The PDK used here is ASAP7 with modified .lib files: the timing, capacitance and power values were changed, while the .lef, .gds and wire RC files are unchanged. All results below are for the modified .lib, and differ from what the original PDK gives.

`src/rtl/uart_baudgen_if.sv`:
```
`default_nettype none
// ============================================================================
// Module   : uart_baudgen_if
// Desc     : Divider/control inputs and timing strobes of uart_baudgen.
// Revision : 1.0 - initial release
// ============================================================================
interface uart_baudgen_if #(
    parameter int DIV_BITS  = 10,
    parameter int FRAC_BITS = 4
);
    logic                 i_en;
    logic [DIV_BITS-1:0]  i_div;
    logic [FRAC_BITS-1:0] i_frac;
    logic                 i_rxsync;
    logic                 o_rxtick;
    logic                 o_txpulse;
    logic                 o_rxpulse;
    logic                 o_rxmid;

    modport master (
        output i_en, i_div, i_frac, i_rxsync,
        input  o_rxtick, o_txpulse, o_rxpulse, o_rxmid
    );

    modport slave (
        input  i_en, i_div, i_frac, i_rxsync,
        output o_rxtick, o_txpulse, o_rxpulse, o_rxmid
    );
endinterface
`default_nettype wire

```
`src/rtl/uart_baudgen.sv`:
```
`default_nettype none
// ============================================================================
// Module   : uart_baudgen
// Desc     : Independent TX/RX oversampling timebases with RX start-edge
//            re-alignment and a three-sample vote window. Defining
//            UART_BAUDGEN_FRAC_EN compiles in the fractional divider.
// Revision : 1.0 - initial release
// ============================================================================
module uart_baudgen #(
    parameter int DIV_BITS  = 10,
    parameter int FRAC_BITS = 4,
    parameter int OS_LOG2   = 4
) (
    input  logic          i_clk,
    input  logic          i_rst,
    uart_baudgen_if.slave bus
);
    localparam int                 c_PW       = DIV_BITS + 1;
    localparam int                 c_OSR      = 1 << OS_LOG2;
    localparam int                 c_TX       = 0;
    localparam int                 c_RX       = 1;
    localparam logic [OS_LOG2-1:0] c_SUB_LAST = OS_LOG2'(c_OSR - 1);
    localparam logic [OS_LOG2-1:0] c_WIN_LO   = OS_LOG2'(c_OSR / 2 - 3);
    localparam logic [OS_LOG2-1:0] c_WIN_HI   = OS_LOG2'(c_OSR / 2 - 1);

    logic [DIV_BITS-1:0]      r_div;
    logic [1:0][c_PW-1:0]     r_presc;
    logic [1:0][OS_LOG2-1:0]  r_sub;
    logic [1:0]               w_s;
    logic [1:0]               w_clr;
    logic [1:0]               w_tick;
    logic                     w_halt;
    logic                     w_chg;
    logic                     w_frac_chg;
    logic                     r_txpulse;
    logic                     r_rxtick;
    logic                     r_rxpulse;
    logic                     r_rxmid;

`ifdef UART_BAUDGEN_FRAC_EN
    logic [FRAC_BITS-1:0]      r_frac;
    logic [1:0][FRAC_BITS-1:0] r_acc;
    logic [1:0]                r_s;
    logic [1:0][FRAC_BITS:0]   w_sum;

    always_comb begin
        w_frac_chg = (bus.i_frac != r_frac);
        for (int i = 0; i < 2; i++) begin
            w_sum[i] = {1'b0, r_acc[i]} + {1'b0, r_frac};
        end
    end

    assign w_s = r_s;

    // Carry of each accumulation stretches the following tick period by one cycle.
    always_ff @(posedge i_clk or posedge i_rst) begin
        if (i_rst) begin
            r_frac <= '0;
            r_acc  <= '0;
            r_s    <= '0;
        end else begin
            r_frac <= bus.i_frac;
            for (int i = 0; i < 2; i++) begin
                if (w_clr[i]) begin
                    r_acc[i] <= '0;
                    r_s[i]   <= 1'b0;
                end else if (w_tick[i]) begin
                    r_acc[i] <= w_sum[i][FRAC_BITS-1:0];
                    r_s[i]   <= w_sum[i][FRAC_BITS];
                end
            end
        end
    end
`else
    logic [FRAC_BITS-1:0] w_unused_frac;

    assign w_frac_chg    = 1'b0;
    assign w_s           = '0;
    assign w_unused_frac = bus.i_frac;
`endif

    // Compare at DIV_BITS+1 bits so a maximal divider plus carry cannot wrap.
    always_comb begin
        w_halt = !bus.i_en || (r_div == '0);
        w_chg  = (bus.i_div != r_div) || w_frac_chg;
        for (int i = 0; i < 2; i++) begin
            w_clr[i]  = w_halt || w_chg;
            w_tick[i] = (r_presc[i] == ({1'b0, r_div} + c_PW'(w_s[i])));
        end
        w_clr[c_RX] = w_clr[c_RX] || bus.i_rxsync;
    end

    always_ff @(posedge i_clk or posedge i_rst) begin
        if (i_rst) begin
            r_div     <= '0;
            r_presc   <= '0;
            r_sub     <= '0;
            r_txpulse <= 1'b0;
            r_rxtick  <= 1'b0;
            r_rxpulse <= 1'b0;
            r_rxmid   <= 1'b0;
        end else begin
            r_div <= bus.i_div;
            for (int i = 0; i < 2; i++) begin
                if (w_clr[i]) begin
                    r_presc[i] <= '0;
                    r_sub[i]   <= '0;
                end else if (w_tick[i]) begin
                    r_presc[i] <= '0;
                    r_sub[i]   <= r_sub[i] + OS_LOG2'(1);
                end else begin
                    r_presc[i] <= r_presc[i] + c_PW'(1);
                end
            end
            // A clear (including rxsync) swallows a coincident tick entirely.
            r_txpulse <= !w_clr[c_TX] && w_tick[c_TX] && (r_sub[c_TX] == c_SUB_LAST);
            r_rxtick  <= !w_clr[c_RX] && w_tick[c_RX];
            r_rxpulse <= !w_clr[c_RX] && w_tick[c_RX] &&
                         (r_sub[c_RX] >= c_WIN_LO) && (r_sub[c_RX] <= c_WIN_HI);
            r_rxmid   <= !w_clr[c_RX] && w_tick[c_RX] && (r_sub[c_RX] == c_WIN_HI);
        end
    end

    assign bus.o_txpulse = r_txpulse;
    assign bus.o_rxtick  = r_rxtick;
    assign bus.o_rxpulse = r_rxpulse;
    assign bus.o_rxmid   = r_rxmid;

endmodule
`default_nettype wire

```
`src/flat_wrapper.sv`:
```
// flat-port wrapper written by rule: the top's interface ports become plain ports
module uart_baudgen_flat 
#(
    parameter int DIV_BITS  = 10,
    parameter int FRAC_BITS = 4,
    parameter int OS_LOG2   = 4
)
  (i_clk, i_rst, bus_i_en, bus_i_div, bus_i_frac, bus_i_rxsync, bus_o_rxtick, bus_o_txpulse, bus_o_rxpulse, bus_o_rxmid);
  uart_baudgen_if #(.DIV_BITS(DIV_BITS), .FRAC_BITS(FRAC_BITS)) bus_i ();
  input  logic i_clk;
  input  logic i_rst;
  input wire logic [$bits(bus_i.i_en)-1:0] bus_i_en;
  input wire logic [$bits(bus_i.i_div)-1:0] bus_i_div;
  input wire logic [$bits(bus_i.i_frac)-1:0] bus_i_frac;
  input wire logic [$bits(bus_i.i_rxsync)-1:0] bus_i_rxsync;
  output wire logic [$bits(bus_i.o_rxtick)-1:0] bus_o_rxtick;
  output wire logic [$bits(bus_i.o_txpulse)-1:0] bus_o_txpulse;
  output wire logic [$bits(bus_i.o_rxpulse)-1:0] bus_o_rxpulse;
  output wire logic [$bits(bus_i.o_rxmid)-1:0] bus_o_rxmid;
  assign bus_i.i_en = bus_i_en;
  assign bus_i.i_div = bus_i_div;
  assign bus_i.i_frac = bus_i_frac;
  assign bus_i.i_rxsync = bus_i_rxsync;
  assign bus_o_rxtick = bus_i.o_rxtick;
  assign bus_o_txpulse = bus_i.o_txpulse;
  assign bus_o_rxpulse = bus_i.o_rxpulse;
  assign bus_o_rxmid = bus_i.o_rxmid;
  uart_baudgen #(.DIV_BITS(DIV_BITS), .FRAC_BITS(FRAC_BITS), .OS_LOG2(OS_LOG2)) u_core (.i_clk(i_clk), .i_rst(i_rst), .bus(bus_i));
endmodule
```
`config.mk`:
```
export PLATFORM = asap7
export DESIGN_NAME = uart_baudgen_flat
export DESIGN_NICKNAME = d
export VERILOG_FILES = /design/src/rtl/uart_baudgen_if.sv /design/src/rtl/uart_baudgen.sv /design/src/flat_wrapper.sv
export SDC_FILE = /design/constraint.sdc
export NUM_CORES = 1
export LEC_CHECK = 0
export BC_NLDM_LIB_FILES = /design/modified/asap7sc7p5t_AO_RVT_FF_nldm_211120.lib /design/modified/asap7sc7p5t_INVBUF_RVT_FF_nldm_220122.lib /design/modified/asap7sc7p5t_OA_RVT_FF_nldm_211120.lib /design/modified/asap7sc7p5t_SIMPLE_RVT_FF_nldm_211120.lib /design/modified/asap7sc7p5t_SEQ_RVT_FF_nldm_220123.lib
export BUFFER_PORTS_ARGS = -buffer_cell BUFx4_ASAP7_75t_R
export CORE_ASPECT_RATIO = 0.5
export CORE_MARGIN = 1
export CORE_UTILIZATION = 53
export CORNER = BC
export DETAILED_ROUTE_END_ITERATION = 12
export PLACE_DENSITY = 0.74
export SLEW_MARGIN = 40
export SYNTH_ARGS = -nofsm -noshare
export SYNTH_HDL_FRONTEND = slang
export SYNTH_SLANG_ARGS = --single-unit
```
`constraint.sdc`:
```
# times in ps, capacitances in fF
create_clock -name i_clk -period 294 [get_ports i_clk]
set_clock_uncertainty 5 [all_clocks]
set_input_delay 29.4 -clock i_clk [delete_from_list [all_inputs] [get_ports i_clk]]
set_output_delay 29.4 -clock i_clk [all_outputs]
set_load 2 [all_outputs]
```
`asap7_excerpts/config.mk`:
```
# From asap7/config.mk (excerpt)
# The design's config.mk overrides what is set with ?=.
export DONT_USE_CELLS          = *x1p*_ASAP7* *xp*_ASAP7*
export DONT_USE_CELLS          += SDF* ICG*
export IO_PLACER_H             ?= M4
export IO_PLACER_V             ?= M5
export PLACE_DENSITY ?= 0.60
export MIN_ROUTING_LAYER       ?= M2
export MIN_CLK_ROUTING_LAYER   ?= M4
export MAX_ROUTING_LAYER       ?= M7
```
`asap7_excerpts/tech.lef`:
```
# From asap7/lef/asap7_tech_1x_201209.lef (excerpt)
LAYER M1
  TYPE ROUTING ;
  DIRECTION VERTICAL ;
  PITCH 0.036 ;
  WIDTH 0.018 ;
END M1
LAYER M2
  TYPE ROUTING ;
  DIRECTION HORIZONTAL ;
  WIDTH 0.018 ;
  PITCH 0.045 0.036 ;
END M2
LAYER M3
  TYPE ROUTING ;
  DIRECTION VERTICAL ;
  PITCH 0.036 ;
  WIDTH 0.018 ;
END M3
LAYER M4
  TYPE ROUTING ;
  DIRECTION HORIZONTAL ;
  PITCH 0.048 ;
  WIDTH 0.024 ;
END M4
LAYER M5
  TYPE ROUTING ;
  DIRECTION VERTICAL ;
  PITCH 0.048 ;
  WIDTH 0.024 ;
END M5
LAYER M6
  TYPE ROUTING ;
  DIRECTION HORIZONTAL ;
  PITCH 0.064 ;
  WIDTH 0.032 ;
END M6
LAYER M7
  TYPE ROUTING ;
  DIRECTION VERTICAL ;
  PITCH 0.064 ;
  WIDTH 0.032 ;
  TYPE ROUTING ;
  DIRECTION VERTICAL ;
END M7
# From asap7/lef/asap7sc7p5t_28_R_1x_220121a.lef (excerpt)
SITE asap7sc7p5t
  CLASS CORE ;
  SIZE 0.054 BY 0.270 ;
END asap7sc7p5t
```
`asap7_excerpts/setRC.tcl`:
```
# From asap7/setRC.tcl (excerpt)
# kohm/um and fF/um, for estimates until the routed wires are extracted.
set_layer_rc -layer M2 -resistance 4.62311E-02 -capacitance 1.84542E-01
set_layer_rc -layer M3 -resistance 3.63251E-02 -capacitance 1.53955E-01
set_layer_rc -layer M4 -resistance 2.03083E-02 -capacitance 1.89434E-01
set_layer_rc -layer M5 -resistance 1.93005E-02 -capacitance 1.71593E-01
set_layer_rc -layer M6 -resistance 1.18619E-02 -capacitance 1.76146E-01
set_layer_rc -layer M7 -resistance 1.25311E-02 -capacitance 1.47030E-01
set_wire_rc -signal -resistance 3.23151E-02 -capacitance 1.73323E-01
set_wire_rc -clock -resistance 5.13971E-02 -capacitance 1.44549E-01
```
`asap7_excerpts/modified/cells.lib`:
```
/* modified .lib: these are not the original PDK's values */
/* An excerpt, not the whole library; the values are the modified ones that the flow read. It holds,
   for a selection of cell families, the type with the most total area after synthesis of the first
   run. Some cells of the worst setup path after synthesis of the first run are included. Some of
   that path's arcs have their delay table, with only the index points near the path's slews and
   loads. Further tables are examples, with their first few index points only. All files have the
   units and conditions of the first. Everything else is left out. */
/* /design/modified/asap7sc7p5t_AO_RVT_FF_nldm_211120.lib (modified) */
library (asap7sc7p5t_AO_RVT_FF_nldm_211120) {
  delay_model : table_lookup;
  capacitive_load_unit (1,ff);
  leakage_power_unit : "1pW";
  time_unit : "1ps";
  voltage_unit : "1V";
  nom_voltage : 0.77;
  lu_table_template (delay_template_7x7_x1) {
    variable_1 : input_net_transition;
    variable_2 : total_output_net_capacitance;
  }
  cell (AO21x1_ASAP7_75t_R) {
    area : 0.08748;
    leakage_power () {
      value : 84.4756;
    }
    pin (Y) {
      direction : output;
      function : "(A1 * A2) + (B)";
      max_capacitance : 46.08;
      timing () {
        related_pin : "A1";
        timing_sense : positive_unate;
        timing_type : combinational;
        cell_rise (delay_template_7x7_x1) {
          index_1 ("5, 10, 20");
          index_2 ("0.72, 1.44");
          values ( \
            "7.87552, 9.32838", \
            "8.43629, 9.89152", \
            "9.36474, 10.8466" \
          );
        }
      }
    }
    pin (A1) {
      direction : input;
      capacitance : 0.589008;
    }
    pin (A2) {
      direction : input;
      capacitance : 0.602464;
    }
    pin (B) {
      direction : input;
      capacitance : 0.60274;
    }
  }
}
/* /design/modified/asap7sc7p5t_INVBUF_RVT_FF_nldm_220122.lib (modified) */
library (asap7sc7p5t_INVBUF_RVT_FF_nldm_211120) {
  lu_table_template (delay_template_7x7_x1) {
    variable_1 : input_net_transition;
    variable_2 : total_output_net_capacitance;
  }
  cell (BUFx6f_ASAP7_75t_R) {
    area : 0.1458;
    leakage_power () {
      value : 263.539;
    }
    pin (Y) {
      direction : output;
      function : "A";
      max_capacitance : 184.32;
      timing () {
        related_pin : "A";
        timing_sense : positive_unate;
        timing_type : combinational;
        cell_fall (delay_template_7x7_x1) {
          index_1 ("10, 20, 40");
          index_2 ("2.88, 5.76, 11.52");
          values ( \
            "13.4988, 15.1339, 17.9225", \
            "16.605, 18.2655, 21.003", \
            "21.0632, 22.8159, 25.6803" \
          );
        }
      }
    }
    pin (A) {
      direction : input;
      capacitance : 1.19984;
    }
  }
  cell (INVx1_ASAP7_75t_R) {
    area : 0.04374;
    leakage_power () {
      value : 45.3365;
    }
    pin (Y) {
      direction : output;
      function : "!A";
      max_capacitance : 46.08;
      timing () {
        related_pin : "A";
        timing_sense : negative_unate;
        timing_type : combinational;
        cell_rise (delay_template_7x7_x1) {
          index_1 ("5, 10");
          index_2 ("0.72, 1.44");
          values ( \
            "4.63325, 6.39499", \
            "5.95176, 7.89517" \
          );
        }
      }
    }
    pin (A) {
      direction : input;
      capacitance : 0.55381;
    }
  }
}
/* /design/modified/asap7sc7p5t_OA_RVT_FF_nldm_211120.lib (modified) */
library (asap7sc7p5t_OA_RVT_FF_nldm_211120) {
  lu_table_template (delay_template_7x7_x1) {
    variable_1 : input_net_transition;
    variable_2 : total_output_net_capacitance;
  }
  cell (OAI21x1_ASAP7_75t_R) {
    area : 0.11664;
    leakage_power () {
      value : 109.89;
    }
    pin (Y) {
      direction : output;
      function : "(!A1 * !A2) + (!B)";
      max_capacitance : 46.08;
      timing () {
        related_pin : "A1";
        timing_sense : negative_unate;
        timing_type : combinational;
        cell_rise (delay_template_7x7_x1) {
          index_1 ("5, 10, 20");
          index_2 ("0.72, 1.44");
          values ( \
            "6.25176, 7.82283", \
            "7.48621, 9.03263", \
            "9.54636, 11.4591" \
          );
        }
      }
    }
    pin (A1) {
      direction : input;
      capacitance : 1.15247;
    }
    pin (A2) {
      direction : input;
      capacitance : 1.0034;
    }
    pin (B) {
      direction : input;
      capacitance : 1.28237;
    }
  }
}
/* /design/modified/asap7sc7p5t_SIMPLE_RVT_FF_nldm_211120.lib (modified) */
library (asap7sc7p5t_SIMPLE_RVT_FF_nldm_250407) {
  lu_table_template (delay_template_7x7) {
    variable_1 : input_net_transition;
    variable_2 : total_output_net_capacitance;
  }
  power_lut_template (power_template_7x7) {
    variable_1 : input_transition_time;
    variable_2 : total_output_net_capacitance;
  }
  cell (AND3x2_ASAP7_75t_R) {
    area : 0.10206;
    pin (Y) {
      direction : output;
      function : "(A * B * C)";
      max_capacitance : 92.16;
      timing () {
        related_pin : "C";
        timing_sense : positive_unate;
        timing_type : combinational;
        cell_rise (delay_template_7x7) {
          index_1 ("5, 10, 20");
          index_2 ("1.44, 2.88, 5.76");
          values ( \
            "16.479, 18.795, 22.6336", \
            "17.0296, 19.3423, 23.183", \
            "18.0389, 20.3528, 24.187" \
          );
        }
      }
    }
    pin (A) {
      direction : input;
      capacitance : 0.706456;
    }
    pin (B) {
      direction : input;
      capacitance : 0.661322;
    }
    pin (C) {
      direction : input;
      capacitance : 0.697159;
    }
  }
  cell (AND4x1_ASAP7_75t_R) {
    area : 0.10206;
    cell_leakage_power : 86.4056;
    leakage_power () {
      value : 86.4056;
    }
    pin (Y) {
      direction : output;
      function : "(A * B * C * D)";
      max_capacitance : 46.08;
      internal_power () {
        related_pin : "D";
        rise_power (power_template_7x7) {
          index_1 ("5, 10, 20");
          index_2 ("0.72, 1.44, 2.88");
          values ( \
            "0.240119, 0.244667, 0.252172", \
            "0.233947, 0.238409, 0.245611", \
            "0.2274, 0.231253, 0.237792" \
          );
        }
      }
    }
    pin (A) {
      direction : input;
      capacitance : 0.710197;
    }
    pin (B) {
      direction : input;
      capacitance : 0.662968;
    }
    pin (C) {
      direction : input;
      capacitance : 0.66108;
    }
    pin (D) {
      direction : input;
      capacitance : 0.68046;
    }
  }
  cell (NAND2x1_ASAP7_75t_R) {
    area : 0.08748;
    cell_leakage_power : 111.725;
    leakage_power () {
      value : 111.725;
    }
    pin (Y) {
      direction : output;
      function : "(!A) + (!B)";
      max_capacitance : 46.08;
      timing () {
        related_pin : "A";
        timing_sense : negative_unate;
        timing_type : combinational;
        cell_rise (delay_template_7x7) {
          index_1 ("5, 10, 20");
          index_2 ("0.72, 1.44, 2.88");
          values ( \
            "6.51415, 8.19605, 11.4654", \
            "7.89094, 9.58289, 12.8745", \
            "10.3272, 12.3404, 15.7618" \
          );
        }
      }
    }
    pin (A) {
      direction : input;
      capacitance : 1.07898;
    }
    pin (B) {
      direction : input;
      capacitance : 1.08055;
    }
  }
  cell (NOR3x1_ASAP7_75t_R) {
    area : 0.16038;
    cell_leakage_power : 79.0333;
    leakage_power () {
      value : 79.0333;
    }
    pin (Y) {
      direction : output;
      function : "(!A * !B * !C)";
      max_capacitance : 46.08;
      timing () {
        related_pin : "A";
        timing_sense : negative_unate;
        timing_type : combinational;
        cell_rise (delay_template_7x7) {
          index_1 ("5, 10");
          index_2 ("0.72, 1.44, 2.88");
          values ( \
            "5.04281, 6.59434, 9.57711", \
            "6.06699, 7.63932, 10.6305" \
          );
        }
      }
    }
    pin (A) {
      direction : input;
      capacitance : 1.19124;
    }
    pin (B) {
      direction : input;
      capacitance : 1.15909;
    }
    pin (C) {
      direction : input;
      capacitance : 1.12648;
    }
  }
  cell (OR4x1_ASAP7_75t_R) {
    area : 0.10206;
    cell_leakage_power : 101.752;
    leakage_power () {
      value : 101.752;
    }
    pin (Y) {
      direction : output;
      function : "(A) + (B) + (C) + (D)";
      max_capacitance : 46.08;
      timing () {
        related_pin : "D";
        timing_sense : positive_unate;
        timing_type : combinational;
        cell_fall (delay_template_7x7) {
          index_1 ("10, 20");
          index_2 ("0.72, 1.44, 2.88");
          values ( \
            "20.7552, 23.0269, 26.7415", \
            "21.9451, 24.2231, 27.9375" \
          );
        }
      }
    }
    pin (A) {
      direction : input;
      capacitance : 0.558391;
    }
    pin (B) {
      direction : input;
      capacitance : 0.521598;
    }
    pin (C) {
      direction : input;
      capacitance : 0.520484;
    }
    pin (D) {
      direction : input;
      capacitance : 0.535877;
    }
  }
  cell (TIEHIx1_ASAP7_75t_R) {
    area : 0.04374;
    cell_leakage_power : 0.78701;
    leakage_power () {
      value : 0.78701;
    }
    pin (H) {
      direction : output;
      function : "1";
    }
  }
  cell (XNOR2x2_ASAP7_75t_R) {
    area : 0.16038;
    cell_leakage_power : 177.52;
    leakage_power () {
      value : 177.52;
    }
    pin (Y) {
      direction : output;
      function : "(A * B) + (!A * !B)";
      max_capacitance : 92.16;
      internal_power () {
        related_pin : "B";
        rise_power (power_template_7x7) {
          index_1 ("5, 10, 20");
          index_2 ("1.44, 2.88");
          values ( \
            "0.909695, 0.924051", \
            "0.901004, 0.914501", \
            "0.895736, 0.909503" \
          );
        }
      }
    }
    pin (A) {
      direction : input;
      capacitance : 1.11471;
    }
    pin (B) {
      direction : input;
      capacitance : 1.04477;
    }
  }
  cell (XOR2x2_ASAP7_75t_R) {
    area : 0.16038;
    pin (Y) {
      direction : output;
      function : "(A * !B) + (!A * B)";
      max_capacitance : 92.16;
      timing () {
        related_pin : "B";
        timing_sense : non_unate;
        timing_type : combinational;
        cell_rise (delay_template_7x7) {
          index_1 ("10, 20");
          index_2 ("1.44, 2.88");
          values ( \
            "19.5519, 21.5737", \
            "21.8313, 23.8513" \
          );
        }
      }
    }
    pin (A) {
      direction : input;
      capacitance : 1.0257;
    }
    pin (B) {
      direction : input;
      capacitance : 1.11419;
    }
  }
}
/* /design/modified/asap7sc7p5t_SEQ_RVT_FF_nldm_220123.lib (modified) */
library (asap7sc7p5t_SEQ_RVT_FF_nldm_220123) {
  lu_table_template (delay_template_7x7) {
    variable_1 : input_net_transition;
    variable_2 : total_output_net_capacitance;
  }
  power_lut_template (passive_power_template_7x1) {
    variable_1 : input_transition_time;
  }
  cell (DFFASRHQNx1_ASAP7_75t_R) {
    area : 0.37908;
    leakage_power () {
      value : 245.966;
    }
    pin (QN) {
      direction : output;
      function : "IQN";
      max_capacitance : 46.08;
      timing () {
        related_pin : "CLK";
        timing_sense : non_unate;
        timing_type : rising_edge;
        cell_fall (delay_template_7x7) {
          index_1 ("5, 10, 20");
          index_2 ("0.72, 1.44, 2.88");
          values ( \
            "21.5482, 23.86, 27.5864", \
            "22.4522, 24.767, 28.4938", \
            "24.1055, 26.4166, 30.1485" \
          );
        }
      }
    }
    pin (CLK) {
      direction : input;
      capacitance : 0.367301;
      internal_power () {
        when : "(!D * !RESETN * !SETN * !QN)";
        rise_power (passive_power_template_7x1) {
          index_1 ("5, 10");
          values ( \
            "0.277635, 0.273618" \
          );
        }
      }
    }
    pin (D) {
      direction : input;
      capacitance : 0.455103;
    }
    pin (RESETN) {
      direction : input;
      capacitance : 0.586124;
    }
    pin (SETN) {
      direction : input;
      capacitance : 0.850056;
    }
    ff (IQN,IQNN) {
      clear : "!SETN";
      clocked_on : "CLK";
      next_state : "!D";
      preset : "!RESETN";
    }
  }
}
```
The following results are with the modified .lib, not the original.
# Word-level counts from Yosys, hierarchy flattened
# Cells that the tools add are included.
[totals]
out_inout_bits = 4
register_bits = 44
inputBits = 18
word_cells = 43
[op_classes]
n_mux = 8
eq_ne = 5
addsub = 4
reduce_logical = 15
magnitude_cmp = 2
[ops]
columns = ["operator", "n"]
rows = [
  ["$mux W11", 4],
  ["$add A11 B1 Y11 const B", 2],
  ["$eq A11 B10 Y1", 2],
  ["$mux W4", 4],
  ["$logic_not A10 Y1", 1],
  ["$ne A10 B10 Y1", 1],
  ["$add A4 B1 Y4 const B", 2],
  ["$logic_and A1 B1 Y1", 6],
  ["$eq A4 B3 Y1 const B", 1],
  ["$eq A4 B4 Y1 const B", 1],
  ["$ge A4 B3 Y1 const B", 1],
  ["$le A4 B3 Y1 const B", 1],
  ["$reduce_bool A2 Y1", 2],
  ["$logic_not A1 Y1", 3],
  ["$logic_or A1 B1 Y1", 3],
]

# Longest topological paths before layout
# Gate-level depths: netlist of the first run.
[depth]
ltp_word = 8
mapped_depth = 6
depth_no_buf = 5

# Worst setup path before layout of the first run
# Ideal clock, no wire load.
[synth_timing]
path_type = "register to register"
start = "register u_core.r_presc[11] in the netlist's numbering"
end = "register u_core.r_presc[21] in the netlist's numbering"
required_time_ps = 280.4
setup_ps = 8.6
arrival_ps = 145.9
setup_slack_ps = 134.5
stages_incl_launch_ff = 7
period_less_slack_ps = 159.5
n_path_buf = 1
path_cell_list = "DFFASRHQNx1 -> BUFx6f -> OR5x1 -> OR3x2 -> OR4x1 -> XOR2x2 -> AND3x2"
[synth_via]
elab_chain_len = 3
elab_cells_between_ends = 4
cone_classes = "add/sub: 1; eq/ne: 1; mux: 2"
[synth_rtl]
columns = ["item", "line_no", "source"]
rows = [
  ["start: declaration", "uart_baudgen.sv:27", "logic [1:0][c_PW-1:0] r_presc;"],
  ["start signal: indexed assignment", "uart_baudgen.sv:112", "r_presc[i] <= r_presc[i] + c_PW'(1);"],
  ["$add A11 B1 Y11 / $eq A11 B10 Y1 (equally long branches)", "uart_baudgen.sv:112, uart_baudgen.sv:88", ""],
  ["$mux W11 (*)", "uart_baudgen.sv:108", "end else if (w_tick[i]) begin"],
  ["$mux W11 (*)", "uart_baudgen.sv:105", "if (w_clr[i]) begin"],
]
# Every way passes the cells marked *; elsewhere a longest branch is shown, timed or not.
# A chain may end at the register's enable or synchronous reset.

# Worst setup path after layout of the first run
# Same ends and word-level chain as after synthesis.

# Use of the excerpt's cells after synthesis of the first run
[synth_cells_by_type]
columns = ["cell", "n", "total_area_um2"]
rows = [
  ["DFFASRHQNx1", 44, 16.680],
  ["XNOR2x2", 20, 3.208],
  ["XOR2x2", 16, 2.566],
  ["AND4x1", 16, 1.633],
  ["NAND2x1", 10, 0.875],
  ["OR4x1", 8, 0.816],
  ["AND3x2", 7, 0.714],
  ["BUFx6f", 4, 0.583],
  ["OAI21x1", 5, 0.583],
  ["INVx1", 13, 0.569],
  ["NOR3x1", 2, 0.321],
  ["AO21x1", 3, 0.262],
  ["TIEHIx1", 1, 0.044],
  ["other types (18)", 48, 5.190],
  ["all cells", 197, 34.044],
]

# Slew, load and delay along the worst setup path after synthesis of the first run
# Ideal clock, no wire load.
[synth_path_start]
path_type = "register to register"
launch_clock_arrival_ps = 0.0
[synth_arcs]
columns = ["cell", "arc", "edges", "input_slew_ps", "load_fF", "arc_delay_ps"]
rows = [
  ["DFFASRHQNx1", "CLK -> QN", "rise -> fall", 0.0, 1.20, 22.2],
  ["BUFx6f", "A -> Y", "fall -> fall", 10.3, 5.02, 14.8],
  ["OR5x1", "A -> Y", "fall -> fall", 7.8, 2.76, 26.3],
  ["OR3x2", "C -> Y", "fall -> fall", 17.4, 3.84, 24.5],
  ["OR4x1", "D -> Y", "fall -> fall", 12.9, 1.76, 24.2],
  ["XOR2x2", "B -> Y", "fall -> rise", 12.0, 0.70, 19.0],
  ["AND3x2", "C -> Y", "rise -> rise", 5.3, 0.46, 14.9],
]
[synth_capture]
arrival_ps = 145.9
required_time_ps = 280.4
setup_slack_ps = 134.5

The following results are with the modified .lib, not the original.
==> impl_metrics.json, run 1 <==
{
  "ys_seq_area_share_pct": 49.0,
  "r2r_slack_ps": 127,
  "hold_path.class": "input pin to register",
  "start_util_pct": 55.9,
  "hold_ws_ps": 2.94,
  "ys.flop_type": "DFFASRHQNx1",
  "power.leakage_uw": 0.0236,
  "drive_gt1_share_pct": 36.8,
  "core_um2": 60.9,
  "setup_viol": 0,
  "grt_pass1_vias": 2099,
  "clock_latency_ps": 42,
  "synth_cell_type_count": 31,
  "postRouteAntennaNets": 0,
  "avgRoutedWirePerCell_um": 1.80,
  "drt-total-wl_um": 556,
  "synth.avg_cell_area_um2": 0.173,
  "postCtsSetupBuffers": 0,
  "hold_buffers": 10,
  "postCtsResizedCells": 0,
  "min_period_over_period_pct": 56.7,
  "async_flop_share_pct": 100,
  "cts-root-buf": "BUFx4",
  "numCtsBuffers": 5,
  "setup_tns_ps": 0,
  "path_class": "register to register",
  "rr_endpoint": "u_core.r_presc[21]",
  "slew_headroom_pct": 69.3,
  "worstSetupStartpoint": "u_core.r_presc[11]",
  "synth_cells": 197,
  "cts_buffer_depth": 2,
  "setup_ws_ps": 127,
  "worstReg2RegStart": "u_core.r_presc[11]",
  "tightest_slew_ps": 98.3,
  "drt-initial-drc-count": 55,
  "fp.dieW_um": 13.3,
  "row_count": 20,
  "status": "finished clean",
  "dieArea_um2": 102,
  "yosysTopAreaCellShare_pct": 49.0,
  "arrival_ps": 195,
  "power.total_uw": 248,
  "drcViolationCount": 0,
  "hold_viol_final": 0,
  "place.gp.congestion": 0.557,
  "ys.warnings.count": 1,
  "nets": 286,
  "ir_worst_vdd_v": 0.00373,
  "r2r_cells": 5,
  "dp_hpwl_um": 394,
  "port_buffers": 17,
  "worst-path-max-fanout": 6,
  "grtUsageTotal_pct": 7.01,
  "grt_max_degree": 45,
  "die_y_um": 7.67,
  "synth_area_um2": 34.0,
  "cap_violations": 0,
  "cts_tree": "built",
  "synth_top_cell_by_area": "DFFASRHQNx1",
  "startpoint_type": "register",
  "area_delta_synth_final_pct": 16.4,
  "viasPerCell": 7.02,
  "htreeDepth": 2,
  "critPathCaptureType": "register",
  "clock_sink_count": 44,
  "crit_end": "u_core.r_presc[21]",
  "synth.area.top_cells": "DFFASRHQNx1 (49%), XNOR2x2 (9.4%), XOR2x2 (7.5%)",
  "dp_slack_ps": 128,
  "period_needed_ps": 167,
  "gr-total-overflow": 0,
  "synth_seq_cells": 44,
  "required_ps": 322,
  "grt_pass1_wl_um": 919,
  "diodes": 0,
  "vias": 2170,
  "ios": 22,
  "dr.pass1.iters": 2,
  "grt_setup_unrepaired": "no",
  "fmax_mhz": 6000,
  "final_max_slew_viol_count": 0,
  "p_per_area_mw_per_mm2": 6250,
  "path_clk_slew_ps": 17,
  "final_cell_mix": "DFFASRHQNx1 (44), TIEHIx1 (44), BUFx4 (22)"
}
## report_power, final
group	internal, uW	switching [uW]
clock	38.5	60.0
sequential	113	5.26
combinational	15.5	15.4
## routing by layer
| layer | vias to the layer above | wire (um) | track usage [%] |
|---|---|---|---|
| M1 | 791 | - | - |
| M2 | 1226 | 200 | 14.5 |
| M3 | 130 | 294 | 15.1 |
| M4 | 23 | 44 | 2.60 |
| M5 | 0 | 17 | 2.25 |
| M6 | 0 | 0 | 0 |
| M7 | - | 0 | 0 |
## sequential cells by signal, summed over array words and instances, names as in the netlist
register and count:
u_core.r_sub 8, u_core.r_presc 22, u_core.bus.o_rxpulse 1, u_core.bus.o_rxtick 1, u_core.bus.o_rxmid 1, u_core.bus.o_txpulse 1, u_core.r_div 10
## stage by stage
step | utilization, % | area (um2) | std cells
3_3_place_gp | 62.5 | 38.1 | 291
4_1_cts | 65.0 | 39.6 | 309
2_1_floorplan | - | 35.9 | 240
3_5_place_dp | 62.5 | 38.1 | 291
5_1_grt | 65.0 | 39.6 | 309
6_report | 65.0 | 39.6 | 309
## cell families (layout without fill, tap and decap cells)
logic type,after synthesis,after routing,synth area share (%)
compound gates,12,12,4.45
flops,44,44,49.0
buf+inv,19,48,3.85
xor+xnor,37,37,17.5
other cells,1,44,0.128
simple gates,84,84,25.1
## critical path: stages (launching register included)
cell         delay (ps)
DFFASRHQNx1          35
OR5x1                31
OR3x2                26
OR4x1                25
XOR2x2               20
AND3x2               15
## how the worst min path moves through the flow
stage | startpoint | endpoint | slack, ps | depth (start not counted)
global placement | u_core.r_sub[7] | u_core.bus.o_rxmid | 24 | 1
finish | bus_i_div[4] | u_core.r_div[4] | 3 | 2
global route | bus_i_div[3] | u_core.r_div[3] | 2 | 2
detailed placement | u_core.r_sub[7] | u_core.bus.o_rxmid | 24 | 1
CTS | bus_i_div[4] | u_core.r_div[4] | 3 | 2
floorplan | bus_i_div[0] | u_core.r_div[0] | 19 | 0
## Yosys cell counts, drive strengths merged (2+ instances only)
master	count
DFFASRHQN	44
XNOR2	21
AND4	20
XOR2	16
AND3	15
INV	13
OR3	11
NAND2	10
OR4	8
BUF	6
AND2	5
OAI21	5
OR2	4
OR5	4
AND5	3
AO21	3
NOR3	2
## cell type report
cell class	count	area, um2
fill	281	21.3
inverter	13	0.583
multi-input combinational	133	16.0
clock inverter	2	0.117
tie	44	1.92
sequential	44	16.7
timing repair buffer	27	2.46
clock buffer	6	0.685
tap	40	1.17
Power figures use the tool's default switching activity.
==> run 2: changes to the inputs <==
Settings changed: PLACE_DENSITY 0.74 to 0.77.
Clock period 294 ps to 150 ps, I/O delays scaled along.
The following results are with the modified .lib, not the original.
==> run 2 against run 1 <==
Net effect: the run now ends with negative setup slack unresolved; non-clock buffer count rose by 45; core utilization grew 7.4 points; power rose by 100%; final area rose by 11%; clock power up 95%; die area unchanged; critical path depth rose by 1; first-iteration DRC count grew 1.8%; sequential cell count is the same; setup slack lost 130 ps; register-to-register slack got worse by 130 ps.
==> impl_metrics.json, run 2 (synthesized netlist as in run 1, its figures left out) <==
{
  "dr.pass1.iters": 4,
  "final_cell_mix": "DFFASRHQNx1 (44), TIEHIx1 (44), BUFx3 (31)",
  "cts-root-buf": "BUFx4",
  "nets": 334,
  "arrival_ps": 180,
  "area_delta_synth_final_pct": 29.7,
  "min_period_over_period_pct": 101,
  "critPathCaptureType": "register",
  "p_comb_share_pct": 15.4,
  "min-delay-start": "bus_i_div[5]",
  "drt-total-wl_um": 631,
  "gr-total-overflow": 0,
  "worst-path-max-fanout": 4,
  "fin_cells": 357,
  "multi_input_area_um2": 16.6,
  "viasPerCell": 6.70,
  "tightest_slew_ps": 60.4,
  "postRouteAntennaNets": 0,
  "cell_internal_pwr_uw": 343,
  "avgRoutedWirePerCell_um": 1.77,
  "fp.dieW_um": 13.3,
  "status": "complete, but fails checks",
  "slew_headroom_pct": 81.1,
  "dp_hpwl_um": 432,
  "setup_tns_ps": -4.40,
  "ir_worst_vdd_v": 0.00662,
  "required_ps": 178,
  "power.leakage_uw": 0.0289,
  "drt-initial-drc-count": 56,
  "grt_max_degree": 33,
  "r2r_slack_ps": -2,
  "path_class": "register to register",
  "vias": 2392,
  "diodes": 0,
  "largest_reg_flops": 22,
  "fmax_mhz": 6590,
  "top_register": "u_core.r_presc",
  "final_max_slew_viol_count": 0,
  "row_count": 20,
  "ios": 22,
  "startpoint_type": "register",
  "rr_endpoint": "u_core.r_sub[0]",
  "place_inst": 317,
  "hold_viol_final": 0,
  "place.gp.congestion": 0.565,
  "start_util_pct": 55.9,
  "dp_slack_ps": -3.17,
  "p_per_area_mw_per_mm2": 11300,
  "fillCellCount": 277,
  "grt_setup_unrepaired": "yes",
  "core_um2": 60.9,
  "clock_latency_ps": 41,
  "failed_checks": "negative setup slack",
  "die_y_um": 7.67,
  "cap_violations": 0,
  "port_buffers": 17,
  "grt_pass1_vias": 2233,
  "dieArea_um2": 102,
  "period_needed_ps": 152,
  "min_to": "u_core.r_div[5]",
  "drive_gt1_share_pct": 47.0,
  "pwr-share-clk_pct": 38.4,
  "clock_sink_count": 44,
  "hold_path.class": "input pin to register",
  "holdPathStages": 3,
  "setup_ws_ps": -1.81,
  "grtUsageTotal_pct": 7.76,
  "worstReg2RegStart": "u_core.r_div[3]",
  "p_switching_uw": 157,
  "path_clk_slew_ps": 15,
  "hold_ws_ps": 2.52,
  "setup_viol": 6,
  "cts_tree": "built",
  "numCtsBuffers": 5,
  "cts_buffer_depth": 2,
  "regArea_um2": 16.7,
  "r2r_cells": 6,
  "reg.largest.list": "u_core.r_presc (22), u_core.r_div (10), u_core.r_sub (8)",
  "drcViolationCount": 0,
  "seq_power_share_pct": 46.2,
  "swShare_pct": 31.3,
  "htreeDepth": 2,
  "grt_pass1_wl_um": 1020
}
==> run 2: power groups by stage <==
stage               Sequential, uW  Clock [uW]  Combinational (uW)
floorplan                      236           0                41.6
global placement               237           0                60.6
detailed placement             237           0                61.3
CTS                            231         195                73.5
global route                   231         209                80.7
finish                         231         192                77.3
==> run 2: timing repair <==
item	CTS	global route
resized for setup	4	4
hold buffers	21	0
cloned	1	2
setup endpoints to repair	27	28
setup buffers	6	2
pin swaps	5	10
endpoints found under the hold margin	22	0
==> run 2: critical path, cell delays in order (launching register included) <==
cell and delay [ps]:
DFFASRHQNx1 32, BUFx3 17, XOR2x2 14, OR4x1 23, OR3x2 23, XOR2x2 19, AND2x2 10
==> run 2: worst max path at each step <==
stage	start	end	slack, ps	depth (start not counted)
final	u_core.r_div[3]	u_core.r_sub[0]	-2	6
after CTS	u_core.r_div[4]	u_core.r_sub[0]	-2	6
after global routing	u_core.r_div[3]	u_core.r_sub[0]	-5	6
after global placement	u_core.r_div[7]	u_core.r_presc[20]	-2	5
after floorplan	u_core.r_presc[11]	u_core.r_presc[21]	-8	6
after detailed placement	u_core.r_div[7]	u_core.r_presc[20]	-3	5
==> run 2: cell type report <==
class                      count  share of cell area, %
timing repair buffer          72                   14.5
sequential                    44                   37.8
clock buffer                   8                   1.88
tie                           44                   4.36
inverter                      13                   1.29
tap                           40                   2.64
multi-input combinational    136                   37.6
==> run 2: stage by stage <==
step | cell area [um2] | utilization [%] | power (uW)
floorplan | 35.9 | - | 277
global placement | 40.5 | 66.4 | 297
detailed placement | 40.5 | 66.4 | 298
CTS | 43.6 | 71.5 | 499
global route | 44.1 | 72.4 | 521
finish | 44.1 | 72.4 | 500
==> run 2: routing by layer <==
| layer | track usage (%) | wire length [um] | vias up |
|---|---|---|---|
| M1 | - | - | 890 |
| M2 | 16.6 | 224 | 1343 |
| M3 | 16.8 | 335 | 131 |
| M4 | 2.41 | 53 | 28 |
| M5 | 2.12 | 18 | 0 |
| M6 | 0 | 0 | 0 |
| M7 | 0 | 0 | - |
==> run 3: changes to the inputs <==
Settings changed: ABC_AREA set to 1, PLACE_DENSITY 0.77 to unset, PLACE_DENSITY_LB_ADDON set to 0.3.
The following results are with the modified .lib, not the original.
==> run 3 against run 2 <==
Net effect: the flow now finishes without violations; wire length decreased by 1.1%; synthesized cell count rose by 34%; clock power is 2% higher; critical endpoint is now u_core.r_presc[17]; largest cell class is now multi-input combinational cells; largest power group unchanged; setup slack gained 7.1 ps; first-iteration DRC count up 16%.
==> impl_metrics.json, run 3 <==
{
  "status": "finished clean",
  "dp_hpwl_um": 459,
  "synth_comb_area_leader": "simple AND/OR/NAND/NOR gates",
  "top_register": "u_core.r_presc",
  "synth_seq_cells": 44,
  "synthSimpleGateAreaFrac_pct": 31.6,
  "synth.avg_cell_area_um2": 0.156,
  "setup_viol": 0,
  "port_buffers": 17,
  "postCtsResizedCells": 0,
  "synthXorXnorAreaFrac_pct": 11.0,
  "grt_setup_unrepaired": "no",
  "arrival_ps": 173,
  "avgRoutedWirePerCell_um": 1.56,
  "place.gp.congestion": 0.530,
  "grt_max_degree": 45,
  "synth_area_um2": 41.2,
  "ys_top_cells_by_count": "DFFASRHQNx1 (44), INVx1 (34), NOR2x1 (27)",
  "grt_pass1_vias": 2396,
  "fp.dieW_um": 14.5,
  "cts_tree": "built",
  "grt_pass1_wl_um": 1050,
  "slew_headroom_pct": 71.0,
  "cts-root-buf": "BUFx4",
  "die_y_um": 8.24,
  "worst-path-max-fanout": 6,
  "row_count": 22,
  "hold_path.class": "input pin to register",
  "ir_worst_vdd_v": 0.00441,
  "path_clk_slew_ps": 16,
  "setup_ws_ps": 5.30,
  "startpoint_type": "register",
  "reg.largest.list": "u_core.r_presc (22), u_core.r_div (10), u_core.r_sub (8)",
  "required_ps": 178,
  "grtUsageTotal_pct": 6.96,
  "max_stage_delay_ps": 38,
  "hold_viol_final": 0,
  "dp_slack_ps": 6.84,
  "dieArea_um2": 119,
  "start_util_pct": 55.8,
  "async_flop_share_pct": 100,
  "yosysTopAreaCellShare_pct": 40.5,
  "final_cell_mix": "DFFASRHQNx1 (44), TIEHIx1 (44), INVx1 (34)",
  "slowest_stage": "DFFASRHQNx1",
  "setup_tns_ps": 0,
  "gr-total-overflow": 0,
  "critPathCaptureType": "register",
  "ys.warnings.count": 1,
  "synth_cell_type_count": 32,
  "drcViolationCount": 0,
  "nets": 372,
  "largest_reg_flops": 22,
  "ys.flop_type": "DFFASRHQNx1",
  "numCtsBuffers": 5,
  "dr.pass1.iters": 3,
  "p_per_area_mw_per_mm2": 10700,
  "regArea_um2": 16.7,
  "synth-compound-area-share_pct": 9.20,
  "area_delta_synth_final_pct": 17.1,
  "tightest_slew_ps": 92.9,
  "synth.most_common_cell": "DFFASRHQNx1",
  "multi_input_area_um2": 21.3,
  "final_max_slew_viol_count": 0,
  "cts_buffer_depth": 2,
  "diodes": 0,
  "min_period_over_period_pct": 96.5,
  "postRouteAntennaNets": 0,
  "synth.area.top_cells": "DFFASRHQNx1 (40%), XOR2x2 (7.0%), NOR2x2 (6.4%)",
  "fmax_mhz": 6910,
  "power.leakage_uw": 0.0299,
  "cap_violations": 0,
  "path_class": "register to register",
  "drt-total-wl_um": 624,
  "ios": 22,
  "ys_seq_area_share_pct": 40.5,
  "synth_cells": 264,
  "viasPerCell": 6.19,
  "path_cells": "INVx1 > AOI22x1 > NAND2x1 > NOR2x1 > NAND3x1 > NAND2x2 > BUFx6f > NOR2x2",
  "yosys.area_share.adder_pct": 0,
  "clock_latency_ps": 42,
  "core_um2": 73.8,
  "period_needed_ps": 145,
  "htreeDepth": 2,
  "fillCellCount": 347,
  "synth_top_cell_by_area": "DFFASRHQNx1",
  "drt-initial-drc-count": 65,
  "clock_sink_count": 44,
  "drive_gt1_share_pct": 34.9,
  "vias": 2469
}
[run 3: worst paths after layout]
| kind | start | endpoint | slack (ps) | cells past startpoint |
|---|---|---|---|---|
| worst min register to register | u_core.r_sub[2] | u_core.r_sub[2] | 23 | 3 |
| max in group asynchronous | i_rst | u_core.r_presc[17] | 109 | 3 |
| min in group asynchronous | i_rst | u_core.r_sub[1] | 6 | 3 |
| worst max register to register | u_core.r_div[2] | u_core.r_presc[17] | 5 | 8 |
| worst min-delay path | bus_i_div[3] | u_core.r_div[3] | 2 | 3 |
| worst max-delay path | u_core.r_div[2] | u_core.r_presc[17] | 5 | 8 |
[run 3: timing repair]
action,4_1_cts,5_1_grt
hold buffers,21,0
setup buffers,0,5
hold endpoints to repair,11,0
setup endpoints to repair,0,1
[run 3: metrics by stage]
| step | cells | area (um2) | hold slack [ps] | util [%] | total power (uW) |
|---|---|---|---|---|---|
| after global routing | 399 | 48.2 | 0.483 | 65.4 | 537 |
| after floorplan | 307 | 43.1 | 4.12 | - | 302 |
| after CTS | 394 | 47.6 | 1.42 | 64.5 | 519 |
| after detailed placement | 365 | 45.3 | 21.4 | 61.3 | 315 |
| final | 399 | 48.2 | 2.39 | 65.4 | 515 |
| after global placement | 365 | 45.3 | 21.4 | 61.3 | 314 |
[run 3: kinds of logic (layout without fill, tap and decap cells)]
logic type / count (synthesis) / in the layout
xor+xnor: 28 / 28
compound gates: 31 / 31
flops: 44 / 44
other cells: 1 / 44
simple gates: 113 / 113
buf+inv: 47 / 95
[run 3: worst max-delay path, delay by kind of cell (launching register included)]
family | cells | cell delay (ps)
compound gates | 1 | 6
flops | 1 | 38
simple gates | 5 | 51
buf+inv | 2 | 30
[run 3: cell type report]
cell class / instances / share of cell area, %
multi-input cells: 172 / 44.2
flip-flops and latches: 44 / 34.6
repair buffers: 49 / 9.13
tie cells: 44 / 3.99
inverters: 38 / 3.69
well taps: 44 / 2.66
clock buffers: 8 / 1.72
[run 3: where the power goes]
| part | total, uW | internal, uW | switching (uW) |
|---|---|---|---|
| registers | 235 | 222 | 13.7 |
| clock network | 196 | 82.2 | 114 |
| logic | 83.0 | 32.7 | 50.3 |
[run 3: routing by layer]
layer  part of all wire (%)  wire length (um)  vias up  track usage (%)
M2                       37               233     1390             15.0
M5                      4.5                28        0             3.21
M4                      6.6                41       29             1.95
M6                        0                 0        0                0
M3                       51               320      102             14.1
M1                        -                 -      948                -
M7                        0                 0        -                0
